<file path="src/rtl/fetch_unit.sv">
// Instruction fetch unit: in-order prefetch into a small FIFO, with redirect flush and stale-response drop.
// Optional FETCH_MISALIGN_CHECK_EN adds misalign_o and halts fetch on a misaligned redirect target.
module fetch_unit #(
    parameter int          FIFO_DEPTH = 2,
    parameter logic [31:0] RESET_PC   = 32'h0000_0000
) (
    input  logic        clock,
    input  logic        reset,
    output logic        imem_req_o,
    output logic [31:0] imem_addr_o,
    input  logic        imem_gnt_i,
    input  logic        imem_rvalid_i,
    input  logic [31:0] imem_rdata_i,
    input  logic        redirect_i,
    input  logic [31:0] redirect_pc_i,
    output logic        instr_valid_o,
    output logic [31:0] instr_o,
    output logic [31:0] instr_pc_o,
    input  logic        instr_ready_i
`ifdef FETCH_MISALIGN_CHECK_EN
    ,
    output logic        misalign_o
`endif
);
    localparam int PW = (FIFO_DEPTH > 1) ? $clog2(FIFO_DEPTH) : 1;
    localparam int CW = $clog2(FIFO_DEPTH + 1);

    typedef enum logic [1:0] {IDLE, FETCH, FLUSH} state_t;

    state_t        r_state;
    logic [31:0]   r_pc;
    logic [31:0]   r_rsp_pc;
    logic [31:0]   r_redir_pc;
    logic          r_redir_pend;
    logic [CW-1:0] r_out;
    logic [CW-1:0] r_stale;
    logic [CW-1:0] r_count;
    logic [PW-1:0] r_wr;
    logic [PW-1:0] r_rd;
    logic [31:0]   r_mem_data [FIFO_DEPTH];
    logic [31:0]   r_mem_pc   [FIFO_DEPTH];

    logic          w_pop;
    logic          w_push;
    logic          w_grant;
    logic          w_hold;
    logic          w_blk;
    logic          w_stale_dec;
    logic [CW:0]   w_sum;
    logic [CW-1:0] w_out_nx;
    logic [CW-1:0] w_stale_nx;
    logic [31:0]   w_redir_pc;

`ifdef FETCH_MISALIGN_CHECK_EN
    logic r_misalign;
    assign misalign_o = r_misalign;
    // A held (already presented) request must still complete before fetch halts.
    assign w_blk      = r_misalign & ~r_redir_pend;
    assign w_redir_pc = redirect_pc_i;
`else
    assign w_blk      = 1'b0;
    assign w_redir_pc = redirect_pc_i & ~32'h3;
`endif

    // A same-cycle pop frees a slot, so the stream stays back-to-back with a shallow FIFO.
    assign w_pop       = (r_count != '0) & instr_ready_i;
    assign w_sum       = (CW+1)'(r_out) + (CW+1)'(r_count) - (CW+1)'(w_pop);
    assign imem_req_o  = (r_state != IDLE) & (w_sum < (CW+1)'(FIFO_DEPTH)) & ~w_blk;
    assign imem_addr_o = r_pc;
    assign w_grant     = imem_req_o & imem_gnt_i;
    assign w_hold      = redirect_i & imem_req_o & ~imem_gnt_i;

    // On redirect everything still in flight, including a grant this cycle, becomes stale.
    assign w_out_nx    = r_out + CW'(w_grant) - CW'(imem_rvalid_i);
    assign w_stale_dec = imem_rvalid_i & (r_stale != '0);
    assign w_stale_nx  = redirect_i ? w_out_nx
                       : r_stale - CW'(w_stale_dec) + CW'(w_grant & r_redir_pend);
    assign w_push      = imem_rvalid_i & (r_stale == '0) & ~redirect_i;

    assign instr_valid_o = (r_count != '0);
    assign instr_o       = instr_valid_o ? r_mem_data[r_rd] : 32'h0;
    assign instr_pc_o    = instr_valid_o ? r_mem_pc[r_rd]   : 32'h0;

    always_ff @(posedge clock or posedge reset) begin
        if (reset) begin
            r_state      <= IDLE;
            r_pc         <= RESET_PC;
            r_rsp_pc     <= RESET_PC;
            r_redir_pc   <= RESET_PC;
            r_redir_pend <= 1'b0;
            r_out        <= '0;
            r_stale      <= '0;
        end else begin
            case (r_state)
                IDLE:    r_state <= FETCH;
                FETCH:   if (w_stale_nx != '0) r_state <= FLUSH;
                FLUSH:   if (w_stale_nx == '0) r_state <= FETCH;
                default: r_state <= IDLE;
            endcase
            r_out        <= w_out_nx;
            r_stale      <= w_stale_nx;
            r_redir_pend <= redirect_i ? w_hold : (r_redir_pend & ~w_grant);
            if (redirect_i) begin
                r_redir_pc <= w_redir_pc;
                if (!w_hold) r_pc <= w_redir_pc;
            end else if (w_grant) begin
                r_pc <= r_redir_pend ? r_redir_pc : r_pc + 32'd4;
            end
            // PC of the next non-stale response; those follow sequentially from the redirect target.
            if (redirect_i)  r_rsp_pc <= w_redir_pc;
            else if (w_push) r_rsp_pc <= r_rsp_pc + 32'd4;
        end
    end

    always_ff @(posedge clock or posedge reset) begin
        if (reset) begin
            r_count <= '0;
            r_wr    <= '0;
            r_rd    <= '0;
            for (int i = 0; i < FIFO_DEPTH; i++) begin
                r_mem_data[i] <= 32'h0;
                r_mem_pc[i]   <= 32'h0;
            end
        end else if (redirect_i) begin
            r_count <= '0;
            r_wr    <= '0;
            r_rd    <= '0;
        end else begin
            if (w_push) begin
                r_mem_data[r_wr] <= imem_rdata_i;
                r_mem_pc[r_wr]   <= r_rsp_pc;
                r_wr             <= r_wr + 1'b1;
            end
            if (w_pop) r_rd <= r_rd + 1'b1;
            r_count <= r_count + CW'(w_push) - CW'(w_pop);
        end
    end

`ifdef FETCH_MISALIGN_CHECK_EN
    always_ff @(posedge clock or posedge reset) begin
        if (reset)           r_misalign <= 1'b0;
        else if (redirect_i) r_misalign <= |redirect_pc_i[1:0];
    end
`endif

endmodule

</file>
<file path="config.mk">
export PLATFORM = asap7
export DESIGN_NAME = fetch_unit
export DESIGN_NICKNAME = d
export VERILOG_FILES = /design/src/rtl/fetch_unit.sv
export SDC_FILE = /design/constraint.sdc
export NUM_CORES = 1
export LEC_CHECK = 0
export BUFFER_PORTS_ARGS = -buffer_cell BUFx4_ASAP7_75t_R
export CAP_MARGIN = 20
export CORE_MARGIN = 1.2
export CORE_UTILIZATION = 59
export CORNER = BC
export CTS_CLUSTER_SIZE = 24
export DETAILED_ROUTE_END_ITERATION = 7
export GPL_TIMING_DRIVEN = 1
export PLACE_DENSITY_LB_ADDON = 0.25
export SETUP_SLACK_MARGIN = 2.0
export SKIP_LAST_GASP = 1
export SYNTH_ARGS = -nofsm -noshare
export SYNTH_HDL_FRONTEND = slang
export SYNTH_SLANG_ARGS = --single-unit
</file>
<file path="constraint.sdc">
# times in ps, capacitances in fF
create_clock -name clock -period 660 [get_ports clock]
set_clock_uncertainty 15 [all_clocks]
set_input_delay 132 -clock clock [delete_from_list [all_inputs] [get_ports clock]]
set_output_delay 132 -clock clock [all_outputs]
set_load 1 [all_outputs]
</file>
==> results of run 1 <==
## state kept, by name, indices dropped and copies added, names as in the netlist
signal and count:
r_redir_pc 30, r_mem_pc 60, r_rd 1, r_state 2
r_count 2, r_rsp_pc 30, r_redir_pend 1, r_mem_data 64
r_stale 2, r_out 2, imem_addr_o 30, r_wr 1
## worst max-delay path: cells and delay by family (launching register included)
kind	cells	cell delay (ps)
buffers and inverters	2	87
AND/OR/NAND/NOR	1	24
AO/OA/AOI/OAI	1	21
flip-flops	1	106
## cell type report
cell class	count	area, um2	share of cell area (%)
clock buffer	42	6.27	2.97
tap	128	3.73	1.77
tie	229	10.0	4.75
timing repair buffer	173	17.8	8.45
multi-input combinational	809	82.3	39.0
sequential	225	85.3	40.4
clock inverter	1	0.102	0.0484
inverter	122	5.38	2.55
## metrics by stage
step                      std cells  worst slack, ps  hold WS [ps]  total power [mW]
after floorplan                1482             86.1          23.4              1.70
after global placement         1685              227          24.5              1.87
after detailed placement       1686              231          24.9              1.89
after CTS                      1729              190          25.2              2.30
after global routing           1729              173          26.0              2.38
final                          1729              186          24.7              2.30
## final timing paths
path	to	slack, ps	depth (start not counted)
max in group asynchronous	r_mem_pc[8]	480	3
max	instr_o[7]	186	4
min in group asynchronous	r_mem_data[7]	57	2
min	r_mem_pc[46]	25	1
max reg2reg	r_mem_data[43]	281	5
min reg2reg	r_mem_pc[46]	25	1
## layout by cell type (no fill, tap or decap), types with 39 or more instances in the layout
cell type	instances
AO21x1	41
OA211x2	82
OR2x2	56
OA21x2	155
TIEHIx1	225
NAND2x1	190
INVx1	120
DFFASRHQNx1	225
BUFx4	164
AND3x1	53
AOI21x1	39
OR3x1	40
## metal layers
metal / share of wire, % / routed length, um / vias up
M3: 47 / 1730 / 901
M5: 3.9 / 145 / 0
M6: 0 / 0 / 0
M2: 36 / 1330 / 7072
M1: - / - / 4650
M7: 0 / 0 / -
M4: 13 / 463 / 144
## cell families (layout without fill, tap and decap cells)
family / after synthesis / count (layout) / synth area share (%)
AND/OR/NAND/NOR: 410 / 410 / 20.3
AO/OA/AOI/OAI: 366 / 366 / 22.4
flip-flops: 225 / 225 / 47.3
buffers and inverters: 219 / 338 / 6.95
XOR/XNOR: 32 / 32 / 2.86
other: 2 / 229 / 0.0486
adder cells (fa/ha/maj): 1 / 1 / 0.0728
## power breakdown
part / internal [mW] / total (mW) / switching (mW)
Sequential: 0.770 / 0.943 / 0.173
Clock: 0.237 / 0.417 / 0.180
Combinational: 0.527 / 0.941 / 0.414
==> metrics.txt, run 1 <==
Clk Latency, worst-skew pair=73 ps; leakage power=around 110 nW; vias in the first global route=11,400; Critical R2R Launch=r_wr; Final Setup Violations=0; Relative slew margins=between 30% and 40%; Power Dens Cells=roughly 11,000 nW/um2; total negative slack=0 ps; Critical Path Source=r_rd; period utilization=a little under three quarters; Netlist cell types=40; post-placement cell area=between 200 and 250 um2; min-delay src=r_mem_pc[46]; CTS tree=done; Core Area=300 um2; area growth from synthesis to layout=17.1%; Die Area=about 390 um2; Hold Fails Final Rpt=0; CP Launch Type=flip-flop; crit path cell chain=BUFx3 > NAND2x1 > OA211x2 > BUFx4; # port buffers=about 160; top cells by count, synth=DFFASRHQNx1, NAND2x1, OA21x2; fin crit period=between 400 and 500 ps; Total GRT Usage=between 10% and 20%; final WL=3670 um; final net count=about 1,700; crit path max fanout=52; die outline height=just under 20 um; Filler Cell Count=1,549; Max Fclk=between 2000 and 2500 MHz; GR Layer Usage M2=28.1%; Via density=~7.4; CTS clk-pin slew, worst paths=approximately 13 ps; drt pass-1 iters=4; post-CTS setup buffers=0; post-synth top area cell=DFFASRHQNx1; critical path type=reg2out; Hold WC Path Type=reg2reg; Seq/Total Area, Yosys=between 40% and 50%; syn avg cell area=approximately 0.14 um2; yosys warns=1; Worst-Margin Slew=around 200 ps; CP Capture Type=output port; RSZ-0062 raised after global routing=no; ys async rst share=100%; CP max stage cell=DFFASRHQNx1; Final Util=a little over two thirds; synthesized flop and latch total=between 200 and 250; Chip Width=19.9 um; CP max stage delay=106 ps; Overflow after GRT=0; Root Driver=BUFx4; cts bufs inserted=26; top-area cell type share of the netlist area=between 40% and 50%; Peak supply drop=3460 uV; largest net degree at the start of global routing=between 80 and 90; Remaining DRCs=0; outcome=finished clean; max_cap viols=0; Ant. Diodes=0; ys flop type=DFFASRHQNx1; Sink Count=approximately 230; CTS resizes=0; Max Slew Vio Count=0; routed vias=around 13,000; Cells after Synth=1,255; Std-Cell Rows=64; DPL Wire Length=2500 um; design area=~210 um2; RePlAce Congestion=about 0.57; Worst Path Required=roughly 500 ps; most common cell in the netlist=DFFASRHQNx1; maximum clock path buffer count=3; Starting Density=roughly three fifths; synth top area cells=DFFASRHQNx1, NAND2x1, OA21x2, OA211x2, BUFx2; DRT antenna net count=0; layer with the highest usage=M2; Starting DRT DRC Count=between 300 and 400; share of cells above drive strength 1=between 30 and 40%; first-pass GRT wire length=about 5800 um; H-tree levels=1; crit path DAT=327 ps; Syn Std Cell Area=roughly 180 um2; drt wl/cell=roughly 2.1 um; GRT M3 Usage=between 20% and 30%; M4 Usage GRT=2.49%; Post-CTS Hold Buffers=0; IO Count=around 170
No activity file was read; power rests on OpenSTA's default activity.
==> run 2: changes to the inputs <==
--- a/config.mk
+++ b/config.mk
@@ -5,6 +5,7 @@
 export SDC_FILE = /design/constraint.sdc
 export NUM_CORES = 1
 export LEC_CHECK = 0
+export ABC_AREA = 1
 export BUFFER_PORTS_ARGS = -buffer_cell BUFx4_ASAP7_75t_R
 export CAP_MARGIN = 20
 export CORE_MARGIN = 1.2
==> constraint.sdc (replaced) <==
# times in ps, capacitances in fF
create_clock -name clock -period 490 [get_ports clock]
set_clock_uncertainty 15 [all_clocks]
set_input_delay 98 -clock clock [delete_from_list [all_inputs] [get_ports clock]]
set_output_delay 98 -clock clock [all_outputs]
set_load 1 [all_outputs]
==> metrics.txt, run 2 <==
outcome=finished clean; Netlist cell types=38; Largest Register=r_mem_data; Power Dens Cells=about 16,000 nW/um2; Worst Path Required=between 300 and 400 ps; critical path type=reg2out; CTS resizes=0; synthesized flop and latch total=around 230; top-area cell type share of the netlist area=approximately 47%; DRT antenna net count=0; RSZ-0062 raised after global routing=no; H-tree levels=1; syn avg cell area=0.142 um2; Final Non-Filler Cells=about 1,800; Final Setup Violations=0; Post-CTS Hold Buffers=0; Filler Cell Count=between 1,500 and 2,000; combinational power share=approximately two fifths; period utilization=84.3%; Hold Fails Final Rpt=0; Max Slew Vio Count=0; Worst-Margin Slew=241 ps; share of cells above drive strength 1=roughly a fifth; Via density=7.16; Seq/Total Area, Yosys=about 47%; routed vias=about 13,000; IO Count=168; Core Area=about 300 um2; most frequent cells in the layout=AO21x1, DFFASRHQNx1, TIEHIx1; leakage power=between 100 and 150 nW; Std-Cell Rows=64; number of flip-flops in the largest register=between 60 and 70; cts bufs inserted=26; Root Driver=BUFx4; Sink Count=roughly 230; Total GRT Usage=11.3%; final WL=between 3000 and 4000 um; CP Launch Type=flip-flop; Relative slew margins=24.7%; Die Area=395 um2; Overflow after GRT=0; drt wl/cell=about 2.1 um; area growth from synthesis to layout=18.5%; largest net degree at the start of global routing=104; Chip Width=between 15 and 20 um; biggest regs=r_mem_data (64), r_mem_pc (60); Clk Latency, worst-skew pair=around 73 ps; Starting Density=around 60%; most common cell in the netlist=AO21x1; die outline height=19.9 um; Ant. Diodes=0; ys async rst share=between 90% and 100%; CP Capture Type=output port; maximum clock path buffer count=3; # port buffers=161; final net count=between 1,500 and 2,000; Net Sw Power=between 1 and 1.5 mW; Remaining DRCs=0; max_cap viols=0; top cells by count, synth=AO21x1, DFFASRHQNx1, NOR2x1; yosys warns=1; fin crit period=approximately 410 ps; commonest non-fill, non-tap cell in the layout=AO21x1; post-synth top area cell=DFFASRHQNx1; ys flop type=DFFASRHQNx1; DPL Wire Length=~2500 um; Syn Std Cell Area=180 um2; post-CTS setup buffers=0; Seq pwr share=39.7%; CTS tree=done; first-pass GRT wire length=just under 6000 um; Cells after DPL=~1,700; crit path max fanout=63; crit path DAT=roughly 300 ps; Cells after Synth=~1,300; Max Fclk=~2400 MHz; synth top area cells=DFFASRHQNx1, AO21x1, NOR2x1, AOI21x1, BUFx2; vias in the first global route=approximately 12,000; Pwr Total=roughly 3.4 mW; total negative slack=0 ps; Sw Ratio=between 30% and 40%; Starting DRT DRC Count=324; CTS clk-pin slew, worst paths=between 10 and 15 ps; Peak supply drop=roughly 3800 uV; RePlAce Congestion=~0.55; drt pass-1 iters=4; Hold WC Path Type=reg2reg; Int Power=around 2.2 mW; Clock power frac=18.7%
-- run 2: cell count changes in the layout (fill, tap and decap cells not counted), moves of 32 or more --
cell     before  now
NAND2x1     190   32
OR3x1        40    0
NOR2x1       15  189
OA21x2      155    9
OR2x2        56    1
AO21x1       41  307
AOI21x1      39   90
OA211x2      82    5
AND3x1       53   21
-- run 2: cell type report --
cell class / instances / area, um2 / area share (%)
Sequential cell: 225 / 85.3 / 40.0
Multi-Input combinational cell: 837 / 83.4 / 39.1
Timing Repair Buffer: 173 / 17.8 / 8.36
Tie cell: 229 / 10.0 / 4.70
Clock buffer: 47 / 7.45 / 3.49
Inverter: 124 / 5.54 / 2.60
Tap cell: 128 / 3.73 / 1.75
Clock inverter: 1 / 0.0875 / 0.0410
-- run 2: cell families after synthesis --
group | after synthesis | synth area share (%)
buffers and inverters | 206 | 6.43
AOI/OAI and AO/OA | 475 | 26.1
and+or+nand+nor | 328 | 17.0
xor gates and xnor gates | 34 | 3.04
other | 2 | 0.0486
DFF | 225 | 47.4
-- run 2: critical path, cell delays in order, from the launching register on --
cell and delay, ps:
DFFASRHQNx1 55, AND2x2 62, AO21x1 38, AOI21x1 12, BUFx4 23
-- run 2: path summary, 6_finish.rpt --
| check | from | cells past startpoint | slack, ps | end |
|---|---|---|---|---|
| setup / recovery | r_count[0] | 4 | 77 | instr_pc_o[18] |
| hold / removal | r_redir_pc[2] | 1 | 23 | r_redir_pc[2] |
| setup reg to reg | r_redir_pend | 7 | 147 | imem_addr_o[6] |
| hold reg to reg | r_redir_pc[2] | 1 | 23 | r_redir_pc[2] |
| max in group asynchronous | reset | 3 | 300 | imem_addr_o[26] |
| min in group asynchronous | reset | 2 | 38 | r_mem_pc[36] |
-- run 2: power groups by stage --
stage	registers, mW	clock network [mW]	logic (mW)
after detailed placement	1.34	0	1.39
after global placement	1.34	0	1.37
after floorplan	1.32	0	1.14
final	1.33	0.630	1.40
after global routing	1.35	0.655	1.47
after CTS	1.33	0.633	1.40
-- run 2: per-layer routing --
metal  global-route usage [%]  wire [um]  part of all wire, %
M7                          0          0                    0
M6                          0          0                    0
M5                       2.11         99                  2.7
M4                       2.69        503                   14
M3                       22.4       1770                   48
M2                       28.1       1300                   35
-- run 2: metrics by stage --
stage	hold slack [ps]	setup slack, ps	util [%]	area, um2
after detailed placement	23.0	125	68.5	206
after global placement	22.5	126	68.5	206
after global routing	23.4	63.7	71.0	213
after CTS	23.3	83.6	71.0	213
final	23.0	76.9	71.0	213
after floorplan	21.7	168	-	190
==> run 3: changes to the inputs <==
--- a/config.mk
+++ b/config.mk
@@ -9,7 +9,7 @@
 export BUFFER_PORTS_ARGS = -buffer_cell BUFx4_ASAP7_75t_R
 export CAP_MARGIN = 20
 export CORE_MARGIN = 1.2
-export CORE_UTILIZATION = 59
+export CORE_UTILIZATION = 54
 export CORNER = BC
 export CTS_CLUSTER_SIZE = 24
 export DETAILED_ROUTE_END_ITERATION = 7
==> constraint.sdc (replaced) <==
# times in ps, capacitances in fF
create_clock -name clock -period 335 [get_ports clock]
set_clock_uncertainty 15 [all_clocks]
set_input_delay 67 -clock clock [delete_from_list [all_inputs] [get_ports clock]]
set_output_delay 67 -clock clock [all_outputs]
set_load 1 [all_outputs]
==> metrics.txt, run 3 (synthesis gave the netlist of run 2 again) <==
outcome=finished clean; # port buffers=161; share of cells above drive strength 1=between 20% and 30%; number of flip-flops in the largest register=64; most frequent cells in the layout=AO21x1, DFFASRHQNx1, TIEHIx1; Ant. Diodes=0; largest net degree at the start of global routing=80; RSZ-0062 raised after global routing=no; Critical R2R Launch=r_count[0]; crit path DAT=roughly 240 ps; max_cap viols=0; Hold WC Path Type=in2async; Hold Fails Final Rpt=0; Starting DRT DRC Count=~320; Core Area=about 330 um2; final WL=roughly 3800 um; total negative slack=0 ps; drt pass-1 iters=4; CTS clk-pin slew, worst paths=between 10 and 15 ps; maximum clock path buffer count=3; r2r endpoint=imem_addr_o[17]; Int Power=approximately 3.1 mW; cts bufs inserted=26; CP Launch Type=flip-flop; Power Dens Cells=around 22,000 nW/um2; Chip Width=between 20 and 25 um; Multi-input gate area=between 80 and 90 um2; Via density=between 7 and 8; Worst-Margin Slew=178 ps; Clk Latency, worst-skew pair=73 ps; DRT antenna net count=0; Worst Path Required=~250 ps; Total GRT Usage=roughly a tenth; crit path max fanout=34; Final Setup Violations=0; Peak supply drop=approximately 6400 uV; vias in the first global route=11,900; drt wl/cell=between 2 and 2.5 um; area growth from synthesis to layout=21.3%; Relative slew margins=~44%; leakage power=approximately 110 nW; storage element area=between 80 and 90 um2; IO Count=~170; Max Slew Vio Count=0; R2R cell count=10; Sink Count=roughly 230; period utilization=between 90% and 100%; Clock power frac=17.5%; Overflow after GRT=0; CP Capture Type=output port; Starting Density=a little over half; RePlAce Congestion=about 0.57; Sw Ratio=between 30 and 40%; DPL Wire Length=between 2000 and 3000 um; Pwr Total=around 4.9 mW; Seq pwr share=about two fifths; Final Util=between 60% and 70%; Filler Cell Count=~1,700; Largest Register=r_mem_data; H-tree levels=1; fin crit period=~320 ps; first-pass GRT wire length=6060 um; biggest regs=r_mem_data (64), r_mem_pc (60); Remaining DRCs=0; routed vias=12,800; Max Fclk=a little over 3000 MHz; combinational power share=between 40 and 50%; commonest non-fill, non-tap cell in the layout=AO21x1; Net Sw Power=approximately 1.7 mW; reg2reg setup slack=about 35 ps; Root Driver=BUFx4; Die Area=between 400 and 500 um2; final net count=~1,700; critical path type=reg2out; CTS tree=done; Std-Cell Rows=67; die outline height=~21 um
[run 3: cell types whose count changed in the layout (fill, tap and decap cells not counted), moves of 2 or more]
| cell | before | now |
|---|---|---|
| BUFx3 | 6 | 18 |
| BUFx8 | 37 | 32 |
| BUFx6f | 6 | 11 |
| BUFx4f | 0 | 2 |
| BUFx2 | 6 | 46 |
[run 3: cell type report]
class	count	area share [%]
clock buffer	46	3.10
inverter	124	2.54
tie	229	4.59
multi-input combinational	838	38.3
tap	134	1.79
timing repair buffer	230	10.7
sequential	225	39.1
[run 3: power groups by stage]
stage / sequential, mW / combinational (mW) / clock, mW
after global routing: 1.98 / 2.17 / 0.889
final: 1.95 / 2.07 / 0.853
after global placement: 1.96 / 2.01 / 0
after CTS: 1.95 / 2.06 / 0.857
after detailed placement: 1.97 / 2.04 / 0
after floorplan: 1.94 / 1.67 / 0
[run 3: worst max-delay path by stage]
stage / end / slack [ps] / startpoint
global route: instr_pc_o[20] / 3 / r_count[0]
floorplan: imem_addr_o[10] / 44 / reset
global placement: imem_addr_o[17] / 40 / instr_ready_i
detailed placement: imem_addr_o[17] / 38 / instr_ready_i
finish: instr_o[0] / 11 / r_count[0]
CTS: instr_pc_o[19] / 3 / r_count[0]
[run 3: timing repair]
| item | CTS | global route |
|---|---|---|
| gates resized for setup | 1 | 6 |
| setup buffers | 0 | 6 |
| hold endpoints to repair | 77 | 0 |
| hold buffers | 35 | 0 |
| endpoints found under the setup margin | 50 | 50 |
| cloned | 0 | 1 |
| pin swaps | 0 | 1 |
[run 3: through the flow]
stage	area (um2)	hold WS [ps]	cells	setup WS, ps
final	218	4.50	1826	11.4
after global routing	218	0.551	1826	2.73
after CTS	217	5.01	1819	3.02
after detailed placement	208	23.0	1738	38.1
after global placement	208	22.5	1738	39.8
after floorplan	190	21.7	1497	44.0
[run 3: critical path, stage by stage, from the launching register on]
cell	delay (ps)
DFFASRHQNx1	53
AND2x6	28
BUFx12f	18
AO21x1	23
AOI21x1	11
BUFx4	23
[run 3: routing by layer]
layer	global-route usage (%)	up-vias	routed length [um]
M5	1.92	0	94
M4	2.19	100	416
M1	-	4783	-
M2	26.1	7091	1430
M6	0	0	0
M3	21.5	866	1850
M7	0	-	0
